===== config.mk =====
export PLATFORM = ihp-sg13g2
export DESIGN_NAME = mlp_layer_sequencer
export DESIGN_NICKNAME = d
export VERILOG_FILES = /design/src/rtl/mlp_layer_sequencer.sv
export SDC_FILE = /design/constraint.sdc
export NUM_CORES = 1
export LEC_CHECK = 0
export BUFFER_PORTS_ARGS = -buffer_cell sg13g2_buf_1
export CAP_MARGIN = 20
export CORE_AREA = 22 22 152 155
export CTS_BUF_LIST = sg13g2_buf_8
export DETAILED_ROUTE_END_ITERATION = 7
export DIE_AREA = 0 0 174 177
export PLACE_DENSITY = 0.59
export SLEW_MARGIN = 20
export SYNTH_ARGS = -nofsm -noshare
export SYNTH_HDL_FRONTEND = slang
export SYNTH_SLANG_ARGS = --single-unit

===== constraint.sdc =====
create_clock -name clk -period 3.8 [get_ports clk]
set_input_delay 0 -clock clk [delete_from_list [all_inputs] [get_ports clk]]
set_output_delay 0 -clock clk [all_outputs]
set_load 0.005 [all_outputs]

===== src/rtl/mlp_layer_sequencer.sv =====
// Control sequencer for one fully-connected MLP layer: CLEAR/MAC/DRAIN/ACT/WRITE per neuron.
// Optional bias read per neuron is enabled by defining MLP_BIAS_EN.
module mlp_layer_sequencer #(
  parameter int ADDR_W  = 8,
  parameter int WADDR_W = 16
) (
  input  logic               clk,
  input  logic               rst,
  input  logic               start,
  input  logic [ADDR_W-1:0]  n_in_m1,
  input  logic [ADDR_W-1:0]  n_out_m1,
  input  logic               buf_ready,
  output logic               busy,
  output logic               done,
  output logic               swap,
  output logic               buf_rd_en,
  output logic [ADDR_W-1:0]  buf_rd_addr,
  output logic               w_rd_en,
  output logic [WADDR_W-1:0] w_addr,
  output logic               mac_clr,
  output logic               mac_en,
  output logic               bias_sel,
  output logic               act_en,
  output logic               out_wr_en,
  output logic [ADDR_W-1:0]  out_wr_addr
);

  typedef enum logic [2:0] {
    S_IDLE, S_WAIT, S_CLEAR, S_MAC, S_DRAIN, S_ACT, S_WRITE, S_DONE
  } state_t;

  state_t               state_q, state_d;
  logic [ADDR_W-1:0]    i_q, i_d;
  logic [ADDR_W-1:0]    j_q, j_d;
  logic [ADDR_W-1:0]    n_in_q, n_in_d;
  logic [ADDR_W-1:0]    n_out_q, n_out_d;
  logic [WADDR_W-1:0]   w_addr_q, w_addr_d;
  logic                 rd_vld_p1_q, rd_vld_p1_d;
  logic                 done_q, done_d;
  logic                 rd_buf, rd_w, clr, act, wr;
`ifdef MLP_BIAS_EN
  logic                 bias_ph_q, bias_ph_d;
  logic                 bias_p1_q, bias_p1_d;
  logic                 rd_bias;
`endif

  always_comb begin
    state_d     = state_q;
    i_d         = i_q;
    j_d         = j_q;
    n_in_d      = n_in_q;
    n_out_d     = n_out_q;
    w_addr_d    = w_addr_q;
    rd_buf      = 1'b0;
    rd_w        = 1'b0;
    clr         = 1'b0;
    act         = 1'b0;
    wr          = 1'b0;
`ifdef MLP_BIAS_EN
    bias_ph_d   = bias_ph_q;
    rd_bias     = 1'b0;
`endif
    case (state_q)
      S_IDLE: begin
        if (start) begin
          n_in_d   = n_in_m1;
          n_out_d  = n_out_m1;
          i_d      = '0;
          j_d      = '0;
          w_addr_d = '0;
          state_d  = S_WAIT;
        end
      end
      S_WAIT: begin
        if (buf_ready) state_d = S_CLEAR;
      end
      S_CLEAR: begin
        clr     = 1'b1;
        i_d     = '0;
        state_d = S_MAC;
      end
      S_MAC: begin
        // Weight address runs continuously across neurons (row-major rows).
        rd_w     = 1'b1;
        w_addr_d = w_addr_q + WADDR_W'(1);
`ifdef MLP_BIAS_EN
        if (bias_ph_q) begin
          rd_bias   = 1'b1;
          bias_ph_d = 1'b0;
          state_d   = S_DRAIN;
        end else begin
          rd_buf = 1'b1;
          if (i_q == n_in_q) bias_ph_d = 1'b1;
          else               i_d       = i_q + ADDR_W'(1);
        end
`else
        rd_buf = 1'b1;
        if (i_q == n_in_q) state_d = S_DRAIN;
        else               i_d     = i_q + ADDR_W'(1);
`endif
      end
      S_DRAIN: state_d = S_ACT;
      S_ACT: begin
        act     = 1'b1;
        state_d = S_WRITE;
      end
      S_WRITE: begin
        wr = 1'b1;
        if (j_q == n_out_q) begin
          state_d = S_DONE;
        end else begin
          j_d     = j_q + ADDR_W'(1);
          state_d = S_CLEAR;
        end
      end
      S_DONE:  state_d = S_IDLE;
      default: state_d = S_IDLE;
    endcase

    rd_vld_p1_d = rd_w;
    done_d      = (state_q == S_DONE);
`ifdef MLP_BIAS_EN
    bias_p1_d   = rd_bias;
`endif
  end

  // p1: memory read latency stage; MAC strobes follow the read by one cycle.
  always_ff @(posedge clk or negedge rst) begin
    if (!rst) begin
      state_q     <= S_IDLE;
      i_q         <= '0;
      j_q         <= '0;
      n_in_q      <= '0;
      n_out_q     <= '0;
      w_addr_q    <= '0;
      rd_vld_p1_q <= 1'b0;
      done_q      <= 1'b0;
`ifdef MLP_BIAS_EN
      bias_ph_q   <= 1'b0;
      bias_p1_q   <= 1'b0;
`endif
    end else begin
      state_q     <= state_d;
      i_q         <= i_d;
      j_q         <= j_d;
      n_in_q      <= n_in_d;
      n_out_q     <= n_out_d;
      w_addr_q    <= w_addr_d;
      rd_vld_p1_q <= rd_vld_p1_d;
      done_q      <= done_d;
`ifdef MLP_BIAS_EN
      bias_ph_q   <= bias_ph_d;
      bias_p1_q   <= bias_p1_d;
`endif
    end
  end

  assign busy        = (state_q != S_IDLE);
  assign done        = done_q;
  assign swap        = done_q;
  assign buf_rd_en   = rd_buf;
  assign buf_rd_addr = i_q;
  assign w_rd_en     = rd_w;
  assign w_addr      = w_addr_q;
  assign mac_clr     = clr;
  assign mac_en      = rd_vld_p1_q;
  assign act_en      = act;
  assign out_wr_en   = wr;
  assign out_wr_addr = j_q;
`ifdef MLP_BIAS_EN
  assign bias_sel    = bias_p1_q;
`else
  assign bias_sel    = 1'b0;
`endif

endmodule


==> out/results.ini, run 1 <==
[power_and_ir_drop]
ir_drop_mv=2.08
p_switching_uw=483
clkPwrFrac_pct=17.2
pwr-share-seq_pct=59.8
power.internal_uw=1370
power_frac_comb_pct=23.0
power_density_nw_per_um2=323
swShare_pct=26.0
leakage_uw=0.736

[worst_setup_path]
cp-start-kind=flip-flop
rrSetupSlack_ns=2.03
critPathRequiredTime_ns=3.86
r2r_start=state_q[0]$_DFFE_PN0P_
crit_fanout=7
path_class=reg -> reg
cp-startpoint=state_q[0]$_DFFE_PN0P_
end_kind=flip-flop
worstPathArrival_ns=1.83

[sta]
setup_viol=0
setup_tns_ns=0
drv_fanout=0
hold_viol=0
achievable-frequency_mhz=564
period_share_pct=46.7
slew_headroom_pct=76.4
worst_pin_slew_ns=0.593
slew_viol_final=0
rsz0062_at_grt=false
post-route-min-period_ns=1.77
clock_skew_ns=0.00238

[clock_network]
clock-sinks=53
cts-root-buf=buf_8
htree_levels=3
cts_made_buffers=9
insertion_delay_ns=0.18
path_clk_slew_ns=0.03
cts_tree=built
post-cts-setup-buffers=0
cts-resized-gates=0
clock_tree.buffer_depth=2

[drt]
detail_route.iter0.violations=91
drt_wl_total_um=10100
antenna_left=0
dr_total_vias=2250
viasPerCell=6.08
drc=0
wire_per_inst_um=27.3
wl_metal4_um=75
metal3_wirelength_um=4840
dr.pass1.iters=4
metal2Wirelength_um=5190

[floorplanning]
start_util_pct=29.0
die_w_um=174
coreArea_um2=17100
die_h_um=177
io_pins=62
n_tap_cell=0
dieArea_um2=30800
row_count=35

[placement]
placed_cells=354
place_hpwl_um=7970
io_buffers=60
gp_congestion=0.515

[final_layout]
finalCoreUtilization_pct=33.5
layout.cells.non_filler=370
synthToLayoutAreaGrowth_pct=15.5
num_antenna_cells=0
layout.nets=389
drive_gt1_share_pct=2.97

[yosys]
ys_top_cells_by_area=dfrbpq_1 52%, mux2_1 7.7%, o21ai_1 6.0%
ys.warnings.count=1
syn_nets=306
synth_area_per_cell_um2=17.4
synth-seq-cells=53
synth-main-ff-cell=dfrbpq_1
synth_top_area_share_pct=52.2
synth_top_cell_by_area=dfrbpq_1
synth_area_um2=4970
yosysUniqueCellTypes=29
yosysSeqAreaShare_pct=52.2
netlist_instances=286

[flow_run]
maxCapViolations=0

[run_status]
status=finished clean

[grt]
track_usage_pct=4.57
grt_antenna_before_repair=0
grt_first_pass_wirelength_um=15700
grt_max_degree=9
gr-total-overflow=0
grt_pass1_vias=2307

[hold_path]
hold_start=n_out_m1[7]
min_path_type=in -> reg

power by group through the flow:
stage	sequential [µW]	combinational, µW	clock, µW
floorplan	1090	299	0
global placement	1110	426	0
detailed placement	1120	436	0
CTS	1110	438	328
global route	1130	487	351
finish	1110	427	319
layer usage:
layer / part of all wire, % / GRT usage (%) / vias to the layer above
Metal2: 51 / 11.1 / 1017
Metal3: 48 / 7.58 / 25
Metal5: 0 / 0 / -
Metal4: 0.74 / 0 / 0
Metal1: - / - / 1208
worst max-delay path: stages (launching register included):
cell	delay, ns
dfrbpq_1	0.23
nand2b_1	0.12
nor3_1	0.47
buf_1	0.26
buf_1	0.20
buf_1	0.19
mux2_1	0.19
cell families (layout without fill, tap and decap cells):
logic type             Yosys count  in the layout  share of synthesized area (%)
multiplexers                    21             21                           7.66
flip-flops                      53             53                           52.2
XOR/XNOR                        17             17                           4.96
buffers and inverters           27            111                           3.79
AND/OR/NAND/NOR                104            104                           19.3
other                            1              1                          0.146
AO/OA/AOI/OAI                   63             63                           12.0
final cells by class:
type	instances	area (µm²)
Tie cell	1	7.26
Timing Repair Buffer	86	660
Fill cell	1124	11400
Multi-Input combinational cell	205	2180
Sequential cell	53	2600
Inverter	13	70.8
Clock buffer	9	212
Clock inverter	3	16.3
synth_stat cells (2+ instances only):
cell	instances
dfrbpq_1	53
nand2b_1	3
xnor2_1	8
a21o_1	6
nor2_1	23
buf_1	11
or3_1	7
mux2_1	21
xor2_1	9
inv_1	13
buf_4	2
and3_1	4
and2_1	4
nand2_1	20
nor2b_1	2
nand3_1	12
nor4_1	2
nand3b_1	2
nand4_1	12
nor3_1	9
a21oi_1	23
o21ai_1	33
path summary, 6_finish.rpt:
kind,endpoint,cells past startpoint
max in group asynchronous,n_out_q[6]$_DFFE_PN0P_,4
hold reg to reg,w_addr[6]$_DFFE_PN0P_,1
setup reg to reg,n_in_q[7]$_DFFE_PN0P_,6
hold / removal,n_out_q[7]$_DFFE_PN0P_,2
min in group asynchronous,w_addr[2]$_DFFE_PN0P_,1
setup / recovery,n_in_q[7]$_DFFE_PN0P_,6
state kept, by name (all words and copies together), names as in the netlist:
| register | cells |
|---|---|
| buf_rd_addr | 8 |
| done | 1 |
| mac_en | 1 |
| n_in_q | 8 |
| n_out_q | 8 |
| out_wr_addr | 8 |
| state_q | 3 |
| w_addr | 16 |
what timing repair did:
item | in CTS | in global routing
endpoints found under the hold margin | 1 | 3
hold buffers | 1 | 3
endpoints found under the setup margin | 0 | 0
per-stage QoR:
step                setup WS, ns  area (µm²)  power [µW]  hold WS (ns)
finish                      2.03        5740        1850        0.0114
global placement            2.13        5450        1540         0.189
detailed placement          2.01        5450        1550         0.189
floorplan                   2.50        4970        1380        0.0970
CTS                         2.00        5700        1880      0.000183
global route                1.86        5740        1970       0.00282
cells in the final DEF, fill, tap and decap left out, types with 6 or more instances in the layout:
master / netlist / routed
buf_1: 11 / 82
dfrbpq_1: 53 / 53
o21ai_1: 33 / 33
nor2_1: 23 / 23
a21oi_1: 23 / 23
mux2_1: 21 / 21
nand2_1: 20 / 20
inv_1: 13 / 16
nand4_1: 12 / 12
nand3_1: 12 / 12
nor3_1: 9 / 9
xor2_1: 9 / 9
buf_8: 0 / 9
xnor2_1: 8 / 8
or3_1: 7 / 7
a21o_1: 6 / 6
Note: power is estimated with default switching activity, not from simulation.
==> inputs of run 2 (changes only) <==
--- a/config.mk
+++ b/config.mk
@@ -11,7 +11,7 @@
 export CTS_BUF_LIST = sg13g2_buf_8
 export DETAILED_ROUTE_END_ITERATION = 7
 export DIE_AREA = 0 0 174 177
-export PLACE_DENSITY = 0.59
+export PLACE_DENSITY = 0.6
 export SLEW_MARGIN = 20
 export SYNTH_ARGS = -nofsm -noshare
 export SYNTH_HDL_FRONTEND = slang
==> constraint.sdc (replaced) <==
create_clock -name clk -period 1.59 [get_ports clk]
set_input_delay 0 -clock clk [delete_from_list [all_inputs] [get_ports clk]]
set_output_delay 0 -clock clk [all_outputs]
set_load 0.005 [all_outputs]
==> out/results.ini, run 2 (synthesized netlist as in run 1, its figures left out) <==
[run_status]
status=finished clean

[power_and_ir_drop]
swShare_pct=26.0  ; about the same
clkPwrFrac_pct=17.0  ; -0.2 points
power_frac_comb_pct=23.5  ; +0.5 points
power.internal_uw=3280  ; +140%
power_density_nw_per_um2=774  ; +140%
p_switching_uw=1160  ; +140%
leakage_uw=0.735  ; -0.16%
ir_drop_mv=5.28  ; +150%
pwr-share-seq_pct=59.5  ; -0.3 points

[sta]
post-route-min-period_ns=1.34  ; -0.429 ns
clock_skew_ns=0.00357  ; +0.00120 ns
period_share_pct=84.5  ; +38 points
setup_viol=0  ; unchanged
slew_headroom_pct=83.1  ; +6.7 points
achievable-frequency_mhz=744  ; +32%
worst_hold_slack_ns=0.0167  ; +0.00536 ns
worst_pin_slew_ns=0.424  ; -0.169 ns
drv_fanout=0  ; unchanged
hold_viol=0  ; unchanged
setup_tns_ns=0  ; unchanged
rsz0062_at_grt=false
slew_viol_final=0  ; unchanged

[final_layout]
final_common_cell=buf_1
layout.cells.non_filler=373  ; +0.81%
synthToLayoutAreaGrowth_pct=15.2
final_cell_mix=88 x buf_1, 53 x dfrbpq_1, 33 x o21ai_1, 23 x nor2_1, 23 x a21oi_1
drive_gt1_share_pct=3.22  ; +0.24 points
largest_reg_flops=16  ; unchanged
num_antenna_cells=0  ; unchanged
layout.nets=392  ; +0.77%

[placement]
gp_congestion=0.502  ; -2.5%
placed_cells=361  ; +2.0%
io_buffers=60  ; unchanged
place_hpwl_um=7980  ; about the same

[floorplanning]
row_count=35  ; unchanged
io_pins=62  ; unchanged
n_tap_cell=0  ; unchanged
die_w_um=174  ; unchanged
die_h_um=177  ; unchanged
dieArea_um2=30800  ; unchanged
start_util_pct=29.0  ; unchanged
coreArea_um2=17100  ; unchanged

[worst_setup_path]
crit_fanout=8  ; +1
timing.rr.end=n_out_q[5]$_DFFE_PN0P_
reg2reg_depth=5  ; -1
cp-start-kind=flip-flop
worstPathArrival_ns=1.40  ; -0.43 ns
cp-startpoint=state_q[2]$_DFFE_PN0P_
end_kind=flip-flop
path_class=reg -> reg
rrSetupSlack_ns=0.25  ; -1.78 ns
critPathRequiredTime_ns=1.65  ; -2.21 ns
r2r_start=state_q[2]$_DFFE_PN0P_
endpoint=n_out_q[5]$_DFFE_PN0P_

[clock_network]
clock-sinks=53  ; unchanged
htree_levels=3  ; unchanged
post-cts-setup-buffers=0  ; unchanged
path_clk_slew_ns=0.03  ; about the same
insertion_delay_ns=0.17  ; about the same
cts_made_buffers=9  ; unchanged
cts-resized-gates=0  ; unchanged
clock_tree.buffer_depth=2  ; unchanged
cts-root-buf=buf_8
cts_tree=built
hold_buffers=0  ; -1

[drt]
dr_total_vias=2280  ; +1.3%
detail_route.iter0.violations=78  ; -14%
viasPerCell=6.11  ; +0.52%
drt_wl_total_um=10200  ; +0.79%
antenna_left=0  ; unchanged
wire_per_inst_um=27.3  ; about the same
dr.pass1.iters=4  ; unchanged
drc=0  ; unchanged

[hold_path]
min_path_type=in -> reg

[flow_run]
maxCapViolations=0  ; unchanged

[grt]
grt_pass1_vias=2415  ; +4.7%
grt_first_pass_wirelength_um=15700  ; about the same
gr-total-overflow=0  ; unchanged
grt_max_degree=9  ; unchanged
track_usage_pct=4.58  ; +0.016 points
grt_antenna_before_repair=0  ; unchanged

==> run 2: cell types whose count changed in the layout (fill, tap and decap cells not counted) <==
cell	delta
buf_1	+6
buf_2	+1
dlygate4sd3_1	-4
==> run 2: stage by stage <==
stage / util [%] / instance area (µm²) / setup slack, ns / total power (µW)
5_1_grt: 33.4 / 5730 / 0.104 / 4700
4_1_cts: 33.4 / 5730 / 0.219 / 4500
3_3_place_gp: 32.1 / 5500 / 0.227 / 3700
2_1_floorplan: - / 4970 / 0.294 / 3310
6_report: 33.4 / 5730 / 0.246 / 4440
3_5_place_dp: 32.1 / 5500 / 0.222 / 3730
==> run 2: area by class of cell <==
| class | count | area (µm²) |
|---|---|---|
| repair buffers | 89 | 648 |
| clock buffers | 9 | 212 |
| clock inverters | 3 | 16.3 |
| fillers | 1130 | 11400 |
| multi-input cells | 205 | 2180 |
| inverters | 13 | 70.8 |
| flip-flops and latches | 53 | 2600 |
| tie cells | 1 | 7.26 |
==> run 2: worst min-delay path by stage <==
stage,startpoint,endpoint,slack (ns),cells past startpoint
final,n_out_m1[1],n_out_q[1]$_DFFE_PN0P_,0.02,2
after floorplan,rst,buf_rd_addr[0]$_DFFE_PN0P_,0.1,0
after global routing,n_out_m1[2],n_out_q[2]$_DFFE_PN0P_,0.002,2
after detailed placement,n_in_m1[5],n_in_q[5]$_DFFE_PN0P_,0.19,2
after CTS,n_in_m1[5],n_in_q[5]$_DFFE_PN0P_,0.004,2
after global placement,n_out_m1[7],n_out_q[7]$_DFFE_PN0P_,0.19,2
==> run 2: critical path, cell delays in order, from the launching register on <==
cell,delay (ns)
dfrbpq_1,0.20
buf_1,0.13
nor3_1,0.19
buf_1,0.26
buf_1,0.24
mux2_1,0.20
==> run 2: routing by layer <==
metal	global-route usage, %	vias to the layer above	wire, µm
Metal3	7.58	23	4830
Metal5	0	-	0
Metal2	11.0	1037	5210
Metal4	0.210	0	138
Metal1	-	1220	-
==> run 2: power by group through the flow <==
| stage | registers (µW) | logic, µW | clock network [µW] |
|---|---|---|---|
| floorplan | 2590 | 715 | 0 |
| global placement | 2660 | 1050 | 0 |
| detailed placement | 2670 | 1060 | 0 |
| CTS | 2650 | 1070 | 781 |
| global route | 2690 | 1190 | 822 |
| finish | 2640 | 1040 | 753 |
==> inputs of run 3 (changes only) <==
==> constraint.sdc (replaced) <==
create_clock -name clk -period 1.2 [get_ports clk]
set_input_delay 0 -clock clk [delete_from_list [all_inputs] [get_ports clk]]
set_output_delay 0 -clock clk [all_outputs]
set_load 0.005 [all_outputs]
==> out/results.ini, run 3 (synthesized netlist as in run 1, its figures left out) <==
[drt]
viasPerCell=5.90  ; -3.5%
drc=0  ; unchanged
detail_route.iter0.violations=71  ; -9.0%
antenna_left=0  ; unchanged
dr.pass1.iters=4  ; unchanged
wire_per_inst_um=25.4  ; -7.1%
dr_total_vias=2443  ; +7.1%
drt_wl_total_um=10500  ; +3.1%

[placement]
pre_cts_ws_ns=0.0139  ; -0.208 ns
io_buffers=60  ; unchanged
place_hpwl_um=8270  ; +3.6%
gp_congestion=0.527  ; +5.0%
place_area_um2=5740  ; +4.3%
placed_cells=390  ; +8.0%

[final_layout]
synthToLayoutAreaGrowth_pct=23.3
drive_gt1_share_pct=7.97  ; +4.8 points
fin_area_um2=6130  ; +7.0%
num_antenna_cells=0  ; unchanged
largest_reg_flops=16  ; unchanged
layout.nets=433  ; +10%
layout.cells.non_filler=414  ; +11%
final_cell_mix=112 x buf_1, 49 x dfrbpq_1, 33 x o21ai_1, 23 x nor2_1, 23 x a21oi_1
n_fill_cell=1116  ; -1.2%
final_common_cell=buf_1

[hold_path]
hold_start=n_in_m1[5]
min_path_cells=2  ; unchanged
min_path_type=in -> reg
hold_path_end=n_in_q[5]$_DFFE_PN0P_

[sta]
drv_fanout=0  ; unchanged
hold_viol=0  ; unchanged
setup_viol=0  ; unchanged
slew_headroom_pct=90.2  ; +7.1 points
slew_viol_final=0  ; unchanged
clock_skew_ns=0.00297  ; -0.000605 ns
finalWorstSetupSlack_ns=0.0647  ; -0.181 ns
setup_tns_ns=0  ; unchanged
worst_pin_slew_ns=0.245  ; -0.179 ns
achievable-frequency_mhz=881  ; +18%
post-route-min-period_ns=1.14  ; -0.209 ns
period_share_pct=94.6  ; +10 points

[worst_setup_path]
end_kind=flip-flop
crit_chain=nand3_1 -> nor3_1 -> buf_2 -> nand2_1 -> or4_1 -> mux2_1
cp-start-kind=flip-flop
timing.rr.end=out_wr_addr[7]$_DFFE_PN0P_
path_class=reg -> reg
r2r_start=out_wr_addr[0]$_DFFE_PN0P_
cp-startpoint=out_wr_addr[0]$_DFFE_PN0P_
worstPathArrival_ns=1.19  ; -0.21 ns
critPathRequiredTime_ns=1.26  ; -0.39 ns
cpMaxStageDelayCell=dfrbpq_1
rrSetupSlack_ns=0.06  ; -0.18 ns
crit_fanout=5  ; -3
slowest_delay_ns=0.21  ; -0.05 ns
reg2reg_depth=6  ; +1

[clock_network]
path_clk_slew_ns=0.03  ; about the same
clock_tree.buffer_depth=2  ; unchanged
cts-root-buf=buf_8
htree_levels=3  ; unchanged
clock-sinks=53  ; unchanged
cts_made_buffers=9  ; unchanged
cts_tree=built
insertion_delay_ns=0.17  ; about the same

[run_status]
status=finished clean

[floorplanning]
n_tap_cell=0  ; unchanged
die_w_um=174  ; unchanged
start_util_pct=29.0  ; unchanged
coreArea_um2=17100  ; unchanged
row_count=35  ; unchanged
die_h_um=177  ; unchanged
dieArea_um2=30800  ; unchanged
io_pins=62  ; unchanged

[grt]
grt_pass1_vias=2485  ; +2.9%
gr-total-overflow=0  ; unchanged
grt_antenna_before_repair=0  ; unchanged
grt_first_pass_wirelength_um=16200  ; +3.2%
track_usage_pct=4.69  ; +0.10 points
grt_max_degree=9  ; unchanged

[flow_run]
maxCapViolations=0  ; unchanged

[power_and_ir_drop]
power_density_nw_per_um2=996  ; +29%
leakage_uw=0.715  ; -2.7%
ir_drop_mv=7.49  ; +42%

## run 3: layout make-up
cell class | instances | area [µm²] | share of cell area [%]
multi-input cells | 205 | 2210 | 36.0
repair buffers | 130 | 1010 | 16.5
clock buffers | 9 | 212 | 3.46
tie cells | 1 | 7.26 | 0.118
inverters | 13 | 70.8 | 1.15
flip-flops and latches | 53 | 2600 | 42.4
clock inverters | 3 | 16.3 | 0.266
## run 3: worst max-delay path: cells and delay by family (launching register included)
kind | cells | cell delay, ns
and+or+nand+nor | 4 | 0.54
DFF | 1 | 0.21
muxes | 1 | 0.14
buffers and inverters | 1 | 0.12
## run 3: power by group
part | switching, µW | internal, µW
registers | 255 | 3150
clock network | 443 | 560
logic | 907 | 792
## run 3: worst max-delay path by stage
stage | to | depth (start not counted)
after detailed placement | out_wr_addr[7]$_DFFE_PN0P_ | 6
final | out_wr_addr[7]$_DFFE_PN0P_ | 6
after global placement | n_out_q[1]$_DFFE_PN0P_ | 5
after global routing | out_wr_addr[7]$_DFFE_PN0P_ | 6
after floorplan | w_addr[15]$_DFFE_PN0P_ | 5
after CTS | out_wr_addr[7]$_DFFE_PN0P_ | 6
## run 3: layer usage
layer	vias up	GRT usage (%)	wire (µm)
Metal5	-	0	0
Metal4	0	0.105	217
Metal3	36	7.56	4750
Metal2	1113	11.6	5540
Metal1	1294	-	-
## run 3: timing repair
action / in CTS / in global routing
pin swaps: 1 / 5
hold endpoints to repair: 0 / 3
setup endpoints to repair: 1 / 32
hold buffers: 0 / 3
setup buffers: 0 / 9
gates resized for setup: 0 / 11
## run 3: metrics by stage
| stage | hold WS (ns) | utilization (%) | power [µW] |
|---|---|---|---|
| final | 0.0144 | 35.8 | 6110 |
| after global routing | 0.000606 | 35.8 | 6480 |
| after CTS | 0.00158 | 34.8 | 6090 |
| after detailed placement | 0.191 | 33.5 | 5060 |
| after global placement | 0.189 | 33.5 | 5030 |
| after floorplan | 0.0970 | - | 4390 |
